$ cat src/rtl/mem_arbiter_if.sv
// Bundle of the core, loader and data-memory signals around the memory arbiter.
// The slave modport is the arbiter's view; master is the requester/memory side.
interface mem_arbiter_if #(
    parameter int DATA_LENGTH      = 32,
    parameter int DMEM_ADDR_LENGTH = 32
);
    logic                        c_req;
    logic                        c_we;
    logic [DMEM_ADDR_LENGTH-1:0] c_addr;
    logic [DATA_LENGTH-1:0]      c_wdata;
    logic                        c_gnt;
    logic                        c_stall;
    logic                        c_rvalid;
    logic [DATA_LENGTH-1:0]      c_rdata;

    logic                        l_req;
    logic                        l_we;
    logic [DMEM_ADDR_LENGTH-1:0] l_addr;
    logic [DATA_LENGTH-1:0]      l_wdata;
    logic                        l_gnt;
    logic                        l_rvalid;
    logic [DATA_LENGTH-1:0]      l_rdata;

    logic [DMEM_ADDR_LENGTH-1:0] m_addr;
    logic [DATA_LENGTH-1:0]      m_wdata;
    logic                        m_we;
    logic [DATA_LENGTH-1:0]      m_rdata;

    modport slave (
        input  c_req, c_we, c_addr, c_wdata,
        output c_gnt, c_stall, c_rvalid, c_rdata,
        input  l_req, l_we, l_addr, l_wdata,
        output l_gnt, l_rvalid, l_rdata,
        output m_addr, m_wdata, m_we,
        input  m_rdata
    );

    modport master (
        output c_req, c_we, c_addr, c_wdata,
        input  c_gnt, c_stall, c_rvalid, c_rdata,
        output l_req, l_we, l_addr, l_wdata,
        input  l_gnt, l_rvalid, l_rdata,
        input  m_addr, m_wdata, m_we,
        output m_rdata
    );
endinterface

$ cat src/rtl/mem_arbiter.sv
// Single-port data-memory arbiter: core has fixed priority, the loader is
// forced in after MAX_WAIT consecutive core wins. Reads return one cycle later.
module mem_arbiter #(
    parameter int DATA_LENGTH      = 32,
    parameter int DMEM_ADDR_LENGTH = 32,
    parameter int MAX_WAIT         = 4
) (
    input  logic             clk,
    input  logic             rst,
    mem_arbiter_if.slave     bus
);
    localparam int CW = (MAX_WAIT < 1) ? 1 : $clog2(MAX_WAIT + 1);

    logic [CW-1:0]               wait_cnt;
    logic                        rd_pend;
    logic                        rd_owner;   // 0 = core, 1 = loader
    logic                        starve;
    logic                        c_gnt;
    logic                        l_gnt;
    logic [DMEM_ADDR_LENGTH-1:0] addr_sel;
    logic [DATA_LENGTH-1:0]      wdata_sel;

    assign starve = (wait_cnt == CW'(MAX_WAIT));

    // Grants are forced low during reset so nothing reaches memory.
    always_comb begin
        l_gnt = 1'b0;
        c_gnt = 1'b0;
        if (!rst) begin
            l_gnt = bus.l_req & (~bus.c_req | starve);
            c_gnt = bus.c_req & ~l_gnt;
        end
    end

    assign addr_sel  = l_gnt ? bus.l_addr  : bus.c_addr;
    assign wdata_sel = l_gnt ? bus.l_wdata : bus.c_wdata;

    assign bus.c_gnt   = c_gnt;
    assign bus.l_gnt   = l_gnt;
    assign bus.c_stall = bus.c_req & ~c_gnt;
    assign bus.m_addr  = addr_sel;
    assign bus.m_wdata = wdata_sel;
    assign bus.m_we    = (c_gnt & bus.c_we) | (l_gnt & bus.l_we);

    always_ff @(posedge clk or posedge rst) begin
        if (rst) begin
            wait_cnt <= '0;
        end else if (l_gnt || !bus.l_req) begin
            wait_cnt <= '0;
        end else if (c_gnt && wait_cnt != CW'(MAX_WAIT)) begin
            wait_cnt <= wait_cnt + CW'(1);
        end
    end

    always_ff @(posedge clk or posedge rst) begin
        if (rst) begin
            rd_pend  <= 1'b0;
            rd_owner <= 1'b0;
        end else begin
            rd_pend  <= (c_gnt & ~bus.c_we) | (l_gnt & ~bus.l_we);
            rd_owner <= l_gnt;
        end
    end

    // Memory data is shared; only the owner's rvalid qualifies it.
    assign bus.c_rvalid = rd_pend & ~rd_owner;
    assign bus.l_rvalid = rd_pend &  rd_owner;
    assign bus.c_rdata  = bus.m_rdata;
    assign bus.l_rdata  = bus.m_rdata;
endmodule
$ cat src/flat_wrapper.sv
// flat-port wrapper written by rule: the top's interface ports become plain ports
module mem_arbiter_flat 
#(
    parameter int DATA_LENGTH      = 32,
    parameter int DMEM_ADDR_LENGTH = 32,
    parameter int MAX_WAIT         = 4
)
  (clk, rst, bus_c_req, bus_c_we, bus_c_addr, bus_c_wdata, bus_c_gnt, bus_c_stall, bus_c_rvalid, bus_c_rdata, bus_l_req, bus_l_we, bus_l_addr, bus_l_wdata, bus_l_gnt, bus_l_rvalid, bus_l_rdata, bus_m_addr, bus_m_wdata, bus_m_we, bus_m_rdata);
  mem_arbiter_if #(.DATA_LENGTH(DATA_LENGTH), .DMEM_ADDR_LENGTH(DMEM_ADDR_LENGTH)) bus_i ();
  input  logic clk;
  input  logic rst;
  input wire logic [$bits(bus_i.c_req)-1:0] bus_c_req;
  input wire logic [$bits(bus_i.c_we)-1:0] bus_c_we;
  input wire logic [$bits(bus_i.c_addr)-1:0] bus_c_addr;
  input wire logic [$bits(bus_i.c_wdata)-1:0] bus_c_wdata;
  output wire logic [$bits(bus_i.c_gnt)-1:0] bus_c_gnt;
  output wire logic [$bits(bus_i.c_stall)-1:0] bus_c_stall;
  output wire logic [$bits(bus_i.c_rvalid)-1:0] bus_c_rvalid;
  output wire logic [$bits(bus_i.c_rdata)-1:0] bus_c_rdata;
  input wire logic [$bits(bus_i.l_req)-1:0] bus_l_req;
  input wire logic [$bits(bus_i.l_we)-1:0] bus_l_we;
  input wire logic [$bits(bus_i.l_addr)-1:0] bus_l_addr;
  input wire logic [$bits(bus_i.l_wdata)-1:0] bus_l_wdata;
  output wire logic [$bits(bus_i.l_gnt)-1:0] bus_l_gnt;
  output wire logic [$bits(bus_i.l_rvalid)-1:0] bus_l_rvalid;
  output wire logic [$bits(bus_i.l_rdata)-1:0] bus_l_rdata;
  output wire logic [$bits(bus_i.m_addr)-1:0] bus_m_addr;
  output wire logic [$bits(bus_i.m_wdata)-1:0] bus_m_wdata;
  output wire logic [$bits(bus_i.m_we)-1:0] bus_m_we;
  input wire logic [$bits(bus_i.m_rdata)-1:0] bus_m_rdata;
  assign bus_i.c_req = bus_c_req;
  assign bus_i.c_we = bus_c_we;
  assign bus_i.c_addr = bus_c_addr;
  assign bus_i.c_wdata = bus_c_wdata;
  assign bus_c_gnt = bus_i.c_gnt;
  assign bus_c_stall = bus_i.c_stall;
  assign bus_c_rvalid = bus_i.c_rvalid;
  assign bus_c_rdata = bus_i.c_rdata;
  assign bus_i.l_req = bus_l_req;
  assign bus_i.l_we = bus_l_we;
  assign bus_i.l_addr = bus_l_addr;
  assign bus_i.l_wdata = bus_l_wdata;
  assign bus_l_gnt = bus_i.l_gnt;
  assign bus_l_rvalid = bus_i.l_rvalid;
  assign bus_l_rdata = bus_i.l_rdata;
  assign bus_m_addr = bus_i.m_addr;
  assign bus_m_wdata = bus_i.m_wdata;
  assign bus_m_we = bus_i.m_we;
  assign bus_i.m_rdata = bus_m_rdata;
  mem_arbiter #(.DATA_LENGTH(DATA_LENGTH), .DMEM_ADDR_LENGTH(DMEM_ADDR_LENGTH), .MAX_WAIT(MAX_WAIT)) u_core (.clk(clk), .rst(rst), .bus(bus_i));
endmodule
$ cat config.mk
export PLATFORM = asap7
export DESIGN_NAME = mem_arbiter_flat
export DESIGN_NICKNAME = d
export VERILOG_FILES = /design/src/rtl/mem_arbiter_if.sv /design/src/rtl/mem_arbiter.sv /design/src/flat_wrapper.sv
export SDC_FILE = /design/constraint.sdc
export NUM_CORES = 1
export LEC_CHECK = 0
export ABC_CLOCK_PERIOD_IN_PS = 260
export BUFFER_PORTS_ARGS = -buffer_cell BUFx3_ASAP7_75t_R
export CAP_MARGIN = 20
export CORE_MARGIN = 1.2
export CORE_UTILIZATION = 28
export CORNER = TC
export CTS_CLUSTER_DIAMETER = 30
export DETAILED_ROUTE_END_ITERATION = 8
export PLACE_DENSITY = 0.85
export RECOVER_POWER = 100
export SLEW_MARGIN = 10
export SYNTH_ARGS = -nofsm -noshare
export SYNTH_HDL_FRONTEND = slang
export SYNTH_SLANG_ARGS = --single-unit
$ cat constraint.sdc
# times in ps, capacitances in fF
create_clock -name clk -period 260 [get_ports clk]
set_input_delay 52 -clock clk [delete_from_list [all_inputs] [get_ports clk]]
set_output_delay 52 -clock clk [all_outputs]
set_load 5 [all_outputs]
==> results.toml, run 1 <==
[outcome]
status = "finished with violations"
violations = "negative setup slack"

[floorplan]
die_x_um = 11.6
die-area_um2 = 136
initial_core_util_pct = 29.3
core-area_um2 = 81.8
io_pins = 300
die_h_um = 11.6
rows = 33

[route]
first_iter_violations = 46
final_antenna_net_count = 0
drc = 0
avgViaCountPerCell = 6.35
wirelength_um = 1050
vias = 2952
firstDrtPassIters = 4
wl_per_cell_um = 2.26

[timing]
fin_crit_sh_pct = 135
worst_slack_ps = -90.7
grt_setup_unrepaired = "true"
tightest_slew_ps = 109
min_period_ps = 351
slew_viol_final = 0
fin_tns_setup_ps = -4971
fmax_ghz = 2.85
fin_hold_ws_ps = 24.9
slew_headroom_pct = 66.0
finClkSkew_ps = 1.89
hold_violations = 0
setup-violations-final = 68

[synth]
dominantRegCellSynth = "DFFASRHQNx1"
async_flop_share_pct = 100
synthDistinctLibCells = 24
synthCells = 249
yosys.area.top_type = "OA21x2"
synth.area.top_cells = "OA21x2 (28%), AO21x1 (24%), BUFx2 (20%)"
netlist.area_leader.share_pct = 27.7
synth-seq-cells = 5
synth_seq_area_share_pct = 7.92
post_synth_instance_area_um2 = 23.9
syn_avg_cell_area_um2 = 0.0961
yosysWarnings = 1

[power]
p_per_area_nw_per_um2 = 6210
power.total_mw = 0.280
vdd_ir_drop_max_mv = 1.19
p_leak_nw = 49.3

[grt]
grt_pass1_vias = 2957
grt_max_degree = 65
grt-ovfl-total = 0
track_usage_pct = 8.87
grt_pass1_wl_um = 1550

[setup_path]
cp_data_required_time_ps = 208
cp-end-kind = "primary output"
arrival_ps = 299
crit_fanout = 64
worstSetupPathType = "reg -> out"
startpoint_type = "register"

[job]
cap_violations = 0

[placed_design]
gp_congestion = 0.562
io_buffers = 203
dp_hpwl_um = 842

[cts]
cts_tree = "done"
cts_buffers = 3
cts_max_path_buffers = 2
clk_latency_ps = 36
cts_sinks = 5
clk_pin_slew_worst_paths_ps = 13
htreeDepth = 1
cts-root-buf = "BUFx2"

[cells_and_area]
nNetsFinal = 566
fin_util_pct = 55.1
syn_to_final_growth_pct = 88.1
antennaDiodeCount = 0
drive_above_1_share_pct = 91.7

[min_path]
hold_class = "in -> reg"
-- state kept, by name (all words and copies together) (netlist names) --
name / flops
u_core.wait_cnt: 3
u_core.rd_owner: 1
u_core.rd_pend: 1
-- per-layer routing --
layer  share of wire [%]  wire length [um]  up-vias  track usage [%]
M3                    43               457      260             17.0
M6                   1.3                14        2             1.31
M7                     0                 0        -                0
M5                    14               148       38             6.83
M1                     -                 -     1096                -
M2                    28               294     1375             15.3
M4                    13               138      181             3.85
-- cell families (layout without fill, tap and decap cells) --
logic type / count (synthesis) / in the layout / synth area share, %
flops: 5 / 5 / 7.92
simple gates: 17 / 17 / 7.43
compound gates: 133 / 133 / 53.0
other cells: 1 / 5 / 0.183
xor+xnor: 1 / 1 / 0.670
buf+inv: 92 / 238 / 30.8
-- critical path: stages (launching register included) --
cell         delay, ps
DFFASRHQNx1         69
NAND2x2             13
OA21x2              31
BUFx16f             26
OA21x2              44
AO21x1              23
BUFx3               24
-- area by class of cell --
class	count	area [um^2]
clock buffers	4	0.292
fillers	425	36.8
inverters	7	0.408
multi-input cells	151	15.5
flip-flops and latches	5	1.90
well taps	66	1.92
tie cells	5	0.219
repair buffers	226	24.7
repair inverters	1	0.117
-- placed cells by master (no fill, tap or decap), types with 2 or more instances in the layout --
master         n
AND2x2         4
BUFx12f        4
BUFx4f         2
INVx1          6
AO21x2        60
OA21x2        65
AO21x1         6
BUFx6f        68
DFFASRHQNx1    5
BUFx2          8
TIEHIx1        5
BUFx3        147
NOR2x1         2
NAND2x2        2
AND4x1         3
-- Yosys cell counts, drive strengths merged (2+ instances only) --
| cell type | instances |
|---|---|
| NOR2 | 2 |
| OA21 | 65 |
| AO21 | 66 |
| DFFASRHQN | 5 |
| BUF | 85 |
| NAND2 | 3 |
| INV | 7 |
| AND4 | 3 |
| AND2 | 4 |
-- worst paths after layout --
path / start / endpoint / slack, ps / cells past startpoint
min in group asynchronous: rst / u_core.wait_cnt[0] / 47 / 3
setup / recovery: u_core.wait_cnt[1] / bus_m_addr[26] / -91 / 6
max in group asynchronous: rst / u_core.wait_cnt[2] / 191 / 3
hold reg to reg: u_core.wait_cnt[0] / u_core.wait_cnt[0] / 118 / 3
setup reg to reg: u_core.wait_cnt[0] / u_core.wait_cnt[1] / 37 / 5
hold / removal: bus_l_we / u_core.rd_pend / 25 / 2
-- what timing repair did --
item | 4_1_cts | 5_1_grt
gates cloned | 4 | 0
resized for setup | 145 | 1
setup endpoints to repair | 68 | 68
setup buffers | 3 | 1
hold buffers | 0 | 0
pin swaps | 5 | 5
-- metrics by stage --
| step | instance area (um^2) | worst slack (ps) | instances |
|---|---|---|---|
| 6_report | 45.0 | -90.7 | 465 |
| 2_1_floorplan | 25.0 | -20.1 | 253 |
| 5_1_grt | 45.0 | -72.1 | 465 |
| 4_1_cts | 45.0 | -61.3 | 464 |
| 3_5_place_dp | 39.5 | -24.8 | 453 |
| 3_3_place_gp | 39.5 | -20.3 | 453 |
-- report_power, final --
part	leakage (nW)	switching, mW	total [mW]	internal [mW]
Sequential	0.753	0.00115	0.0170	0.0159
Combinational	48.3	0.0965	0.238	0.141
Clock	0.273	0.00957	0.0250	0.0154
Note: power is estimated with default switching activity, not from simulation.
==> run 2, diff against run 1 <==
--- a/config.mk
+++ b/config.mk
@@ -5,15 +5,17 @@
 export SDC_FILE = /design/constraint.sdc
 export NUM_CORES = 1
 export LEC_CHECK = 0
+export ABC_AREA = 1
 export ABC_CLOCK_PERIOD_IN_PS = 260
 export BUFFER_PORTS_ARGS = -buffer_cell BUFx3_ASAP7_75t_R
 export CAP_MARGIN = 20
-export CORE_MARGIN = 1.2
-export CORE_UTILIZATION = 28
+export CORE_MARGIN = 2.5
+export CORE_UTILIZATION = 35
 export CORNER = TC
+export CTS_BUF_LIST = BUFx16f_ASAP7_75t_R
 export CTS_CLUSTER_DIAMETER = 30
 export DETAILED_ROUTE_END_ITERATION = 8
-export PLACE_DENSITY = 0.85
+export PLACE_DENSITY = 0.86
 export RECOVER_POWER = 100
 export SLEW_MARGIN = 10
 export SYNTH_ARGS = -nofsm -noshare
==> run 2 against run 1 <==
The run still ends with negative setup slack unresolved. Largest cell class unchanged. Via count increased by 12%. Flip-flop and latch count did not move. First-iteration DRC count is 26% lower. Critical endpoint is now bus_m_addr[24]. Sequential power is essentially flat.
==> results.toml, run 2 <==
[min_path]
hold_class = "in -> reg"
min_to = "u_core.rd_pend"
hp-start = "bus_c_we"
hold_depth = 4

[route]
avgViaCountPerCell = 5.87
wirelength_um = 1450
wl_per_cell_um = 2.57
vias = 3302
first_iter_violations = 34
final_antenna_net_count = 0
drc = 0
firstDrtPassIters = 3

[cells_and_area]
fin_cells = 563
layout_common_cells = "BUFx3 (156), NOR2x2 (114), BUFx6f (69), AOI21x1 (66), NOR2x1 (19)"
drive_above_1_share_pct = 76.1
fillers = 489
nNetsFinal = 656
largest_registers = "u_core.wait_cnt: 3 flops, u_core.rd_owner: 1 flops, u_core.rd_pend: 1 flops"
top_register = "u_core.wait_cnt"
antennaDiodeCount = 0
final_common_cell = "BUFx3"
syn_to_final_growth_pct = 69.5
largest_register_ffs = 3
fin_area_um2 = 63.2

[setup_path]
r2r_slack_ps = 20
r2r_start = "u_core.wait_cnt[2]"
cp_top_family = "buffers and inverters"
arrival_ps = 272
crit_fanout = 16
worstSetupPathType = "reg -> out"
cp_num_buf_inv = 4
cp_cell_sequence = "BUFx3 -> NAND3x1 -> AOI21x1 -> BUFx6f -> BUFx12f -> AOI21x1 -> NOR2x2 -> BUFx6f"
slowest_delay_ps = 62
startpoint_type = "register"
cp-end-kind = "primary output"
cp_data_required_time_ps = 208
rr_worst_depth = 8
slowest_stage = "DFFASRHQNx1"
r2r-end = "u_core.rd_pend"

[synth]
yosys.area.top_type = "NOR2x2"
synth_most_common_cell = "NOR2x2"
syn_avg_cell_area_um2 = 0.117
yosysWarnings = 1
synth_seq_area_share_pct = 5.08
async_flop_share_pct = 100
netlist.area_leader.share_pct = 38.3
synthCells = 318
synthDistinctLibCells = 22
post_synth_instance_area_um2 = 37.3
synth-seq-cells = 5
dominantRegCellSynth = "DFFASRHQNx1"
synth.area.top_cells = "NOR2x2 (38%), AOI21x1 (21%), BUFx2 (14%)"
synth_commonest_cells = "NOR2x2 (98), BUFx2 (73), AOI21x1 (66), NOR2x1 (35), INVx1 (8)"

[cts]
cts_sinks = 5
cts_max_path_buffers = 2
cts_buffers = 3
clk_pin_slew_worst_paths_ps = 7
htreeDepth = 1
clk_latency_ps = 34
cts-root-buf = "BUFx16f"
cts_tree = "done"
hold_buffers = 0

[grt]
track_usage_pct = 7.11
grt_max_degree = 32
grt_pass1_wl_um = 2070
grt_pass1_vias = 3586
grt-ovfl-total = 0

[power]
p_int_mw = 0.243
p_sw_share_pct = 40.0
p_leak_nw = 65.3
p_sw_mw = 0.163
p_per_area_nw_per_um2 = 6420
p_comb_share_pct = 72.2
power_frac_seq_pct = 4.1
vdd_ir_drop_max_mv = 5.28
p_clk_share_pct = 23.7

[timing]
slew_headroom_pct = 80.4
min_period_ps = 324
fmax_ghz = 3.09
grt_setup_unrepaired = "true"
slew_viol_final = 0
finClkSkew_ps = 0.606
hold_violations = 0
tightest_slew_ps = 62.8
worst_slack_ps = -63.8
fin_tns_setup_ps = -3718
fin_crit_sh_pct = 125
setup-violations-final = 68

[floorplan]
die-area_um2 = 235
rows = 37
core-area_um2 = 102
die_x_um = 15.3
io_pins = 300
initial_core_util_pct = 36.4
die_h_um = 15.3

[outcome]
status = "finished with violations"
violations = "negative setup slack"

[placed_design]
dp.cells = 542
gp_congestion = 0.529
dpl_cell_area_um2 = 54.2
io_buffers = 203
dp_hpwl_um = 1220

[job]
cap_violations = 0
==> run 2: power by group through the flow <==
stage / Combinational, mW / Clock [mW] / Sequential, mW
6_report: 0.293 / 0.0960 / 0.0167
5_1_grt: 0.304 / 0.0980 / 0.0168
4_1_cts: 0.290 / 0.0964 / 0.0168
3_5_place_dp: 0.252 / 0 / 0.0169
3_3_place_gp: 0.249 / 0 / 0.0169
2_1_floorplan: 0.184 / 0 / 0.0174
==> run 2: final cells by class <==
class | count | area (um^2) | area share [%]
Clock buffer | 3 | 0.962 | 1.52
Clock inverter | 1 | 0.0437 | 0.0692
Inverter | 9 | 0.452 | 0.715
Multi-Input combinational cell | 218 | 28.3 | 44.8
Sequential cell | 5 | 1.90 | 3.00
Tap cell | 74 | 2.16 | 3.41
Tie cell | 5 | 0.219 | 0.346
Timing Repair Buffer | 248 | 29.2 | 46.2
==> run 2: kinds of logic (layout without fill, tap and decap cells) <==
group | after synthesis | count (layout) | synth area share [%]
flip-flops | 5 | 5 | 5.08
AO/OA/AOI/OAI | 69 | 69 | 21.4
buffers and inverters | 94 | 261 | 21.4
XOR/XNOR | 3 | 3 | 1.29
other | 1 | 5 | 0.117
AND/OR/NAND/NOR | 146 | 146 | 50.7
==> run 2: worst max path at each step <==
stage	start	to	slack (ps)	cells after the start
floorplan	u_core.wait_cnt[0]	bus_m_addr[0]	-14	7
global placement	u_core.wait_cnt[0]	bus_m_addr[21]	-24	8
detailed placement	u_core.wait_cnt[1]	bus_m_addr[1]	-27	7
CTS	u_core.wait_cnt[1]	bus_m_wdata[12]	-62	8
global route	u_core.wait_cnt[1]	bus_m_addr[8]	-71	8
finish	u_core.wait_cnt[1]	bus_m_addr[24]	-64	8
==> run 2: per-stage QoR <==
stage               setup WS (ps)  hold slack, ps  util (%)  total power, mW
global placement            -24.5            84.8      52.9            0.266
CTS                         -61.7            48.3      60.1            0.403
detailed placement          -27.1            84.7      52.9            0.269
floorplan                   -13.5            66.1         -            0.201
finish                      -63.8            48.5      61.7            0.406
global route                -70.8            50.0      61.7            0.419
==> run 2: worst register-to-register path, delay by kind of cell, from the launching register on <==
family	cells	stage delay [ps]
AO/OA/AOI/OAI	1	20
buffers and inverters	4	101
flip-flops	1	67
AND/OR/NAND/NOR	3	34
==> run 2: repair_timing <==
| action | in CTS | in global routing |
|---|---|---|
| pin swaps | 75 | 25 |
| setup buffers | 6 | 2 |
| gates resized for setup | 142 | 13 |
| setup endpoints to repair | 68 | 68 |
| cloned | 6 | 3 |
==> run 2: routing by layer <==
metal	vias up	routed length, um	global-route usage (%)
M1	1268	-	-
M2	1567	371	10.7
M3	260	574	12.3
M4	173	242	6.04
M5	34	246	6.36
M6	0	13	0.600
M7	-	0	0
==> run 3, diff against run 2 <==
--- a/config.mk
+++ b/config.mk
@@ -9,7 +9,6 @@
 export ABC_CLOCK_PERIOD_IN_PS = 260
 export BUFFER_PORTS_ARGS = -buffer_cell BUFx3_ASAP7_75t_R
 export CAP_MARGIN = 20
-export CORE_MARGIN = 2.5
 export CORE_UTILIZATION = 35
 export CORNER = TC
 export CTS_BUF_LIST = BUFx16f_ASAP7_75t_R
@@ -17,6 +16,7 @@
 export DETAILED_ROUTE_END_ITERATION = 8
 export PLACE_DENSITY = 0.86
 export RECOVER_POWER = 100
+export SETUP_SLACK_MARGIN = 2.0
 export SLEW_MARGIN = 10
 export SYNTH_ARGS = -nofsm -noshare
 export SYNTH_HDL_FRONTEND = slang
==> run 3 against run 2 <==
The flow still finishes with violations (negative setup slack). Total power decreased by 1.2%. Clock power increased by 1%. Cell area decreased by 1.3%. Critical path depth decreased by 1. Routed wire length decreased by 25%. Worst setup slack got worse by 13 ps. Utilization decreased by 0.83 points. Non-clock buffer count decreased by 7.
==> results.toml, run 3 (synthesis gave the netlist of run 2 again) <==
[setup_path]
cp_data_required_time_ps = 208
cp_cell_sequence = "BUFx3 -> NAND3x1 -> AOI21x1 -> BUFx10 -> AOI21x1 -> NOR2x2 -> BUFx6f"
slowest_delay_ps = 60
cpMostUsedCell = "AOI21x1"
crit_fanout = 31
worstSetupPathType = "reg -> out"
slowest_stage = "DFFASRHQNx1"
cp_top_family = "buffers and inverters"
r2r-end = "u_core.rd_pend"
rr_worst_depth = 9
r2r_start = "u_core.wait_cnt[1]"
arrival_ps = 285
endpoint = "bus_m_wdata[26]"
cp_num_buf_inv = 3
crit_cells = 7
r2r_slack_ps = 23
startpoint_type = "register"
cp-end-kind = "primary output"
crit_start = "u_core.wait_cnt[1]"

[placed_design]
io_buffers = 203
dpl_cell_area_um2 = 54.2
gp_congestion = 0.527
dp_hpwl_um = 871

[timing]
finClkSkew_ps = 0.717
grt_setup_unrepaired = "true"
tightest_slew_ps = 170
setup-violations-final = 70
slew_headroom_pct = 46.8
slew_viol_final = 0
min_period_ps = 337
hold_violations = 0
fin_crit_sh_pct = 129
fmax_ghz = 2.97
worst_slack_ps = -76.5

[route]
wirelength_um = 1080
firstDrtPassIters = 2
wl_per_cell_um = 1.95
first_iter_violations = 50
routed.top_layer = "M6"
drt-m2-wl_um = 306
final_antenna_net_count = 0
vias = 3286
wl_m4_um = 151
wl_m3_um = 487
avgViaCountPerCell = 5.91
drc = 0

[outcome]
violations = "negative setup slack"
status = "finished with violations"

[cells_and_area]
drive_above_1_share_pct = 77.6
final_common_cell = "BUFx3"
top_register = "u_core.wait_cnt"
layout_common_cells = "BUFx3 (161), NOR2x2 (122), AOI21x1 (66), BUFx6f (65)"
syn_to_final_growth_pct = 67.2
fin_area_um2 = 62.4
largest_registers = "u_core.wait_cnt: 3 flops, u_core.rd_owner: 1 flops, u_core.rd_pend: 1 flops"
multiInputGateArea_um2 = 28.8
seqCellArea_um2 = 1.90
fillers = 442
largest_register_ffs = 3
antennaDiodeCount = 0
nNetsFinal = 649

[cts]
clk_latency_ps = 34
clk_pin_slew_worst_paths_ps = 7
cts_max_path_buffers = 2
cts-root-buf = "BUFx16f"
cts_buffers = 3
htreeDepth = 1
cts_sinks = 5
cts_tree = "done"
hold_buffers = 0

[grt]
track_usage_pct = 8.21
grt_max_degree = 68
grt_pass1_wl_um = 1640
grt_pass1_vias = 3539
grt-ovfl-total = 0

[floorplan]
die_h_um = 12.3
core-area_um2 = 102
io_pins = 300
die-area_um2 = 152
initial_core_util_pct = 36.4
die_x_um = 12.3
rows = 37

[power]
p_int_mw = 0.240
p_per_area_nw_per_um2 = 6430
p_comb_share_pct = 71.6
power_frac_seq_pct = 4.2
p_leak_nw = 63.8
p_clk_share_pct = 24.2
p_sw_share_pct = 40.2
vdd_ir_drop_max_mv = 3.12
p_sw_mw = 0.161
power.total_mw = 0.401

[min_path]
hold_class = "in -> reg"
hold_depth = 4

[job]
cap_violations = 0
-- run 3: cell types whose count changed in the layout (fill, tap and decap cells not counted) --
cell,previous run,this run
BUFx10,0,1
BUFx16f,7,4
INVx3,0,1
BUFx6f,69,65
NOR2x2,114,122
BUFx3,156,161
INVx1,9,8
BUFx2,6,0
NOR2x1,19,11
-- run 3: worst min path at each step --
stage	from	end	slack [ps]
2_1_floorplan	bus_c_we	u_core.rd_pend	66
3_3_place_gp	bus_c_we	u_core.rd_pend	84
3_5_place_dp	bus_c_we	u_core.rd_pend	85
4_1_cts	bus_c_we	u_core.rd_pend	48
5_1_grt	bus_c_we	u_core.rd_pend	50
6_report	bus_c_we	u_core.rd_pend	48
-- run 3: what timing repair did --
item | 4_1_cts | 5_1_grt
setup endpoints to repair | 68 | 68
gates cloned | 0 | 3
setup buffers | 2 | 7
pin swaps | 14 | 14
gates resized for setup | 128 | 28
-- run 3: power groups by stage --
stage                     clock (mW)  sequential (mW)  combinational (mW)
after floorplan                    0           0.0174               0.184
after global placement             0           0.0169               0.246
after detailed placement           0           0.0170               0.249
after CTS                     0.0981           0.0168               0.277
after global routing           0.100           0.0168               0.297
final                         0.0972           0.0167               0.287
-- run 3: per-stage QoR --
stage | setup slack, ps | setup TNS (ps) | hold slack (ps) | util [%] | std cells
CTS | -62.5 | -3864 | 47.7 | 58.0 | 546
global route | -83.0 | -5038 | 49.9 | 60.9 | 556
floorplan | -13.5 | -721 | 66.1 | - | 322
finish | -76.5 | -4515 | 47.9 | 60.9 | 556
detailed placement | -28.0 | -1524 | 84.6 | 52.9 | 540
global placement | -20.5 | -1146 | 84.2 | 52.9 | 540
-- run 3: per-layer routing --
metal  up-vias  GRT usage (%)
M1        1254              -
M2        1570           15.2
M3         254           15.6
M4         169           4.34
M5          39           4.92
M6           0           1.04
M7           -              0
-- run 3: layout make-up --
cell class / count / share of cell area [%]
well taps: 74 / 3.46
repair buffers: 241 / 44.6
inverters: 9 / 0.771
clock inverters: 1 / 0.0701
tie cells: 5 / 0.350
clock buffers: 3 / 1.54
multi-input cells: 218 / 46.1
flip-flops and latches: 5 / 3.04
-- run 3: worst reg2reg max path: stages (launching register included) --
cell	delay [ps]
DFFASRHQNx1	60
BUFx3	25
NAND2x1	13
OAI21x1	19
BUFx3	25
AOI21x1	16
BUFx3	23
BUFx3	17
NAND2x1	9
NAND2x1	12
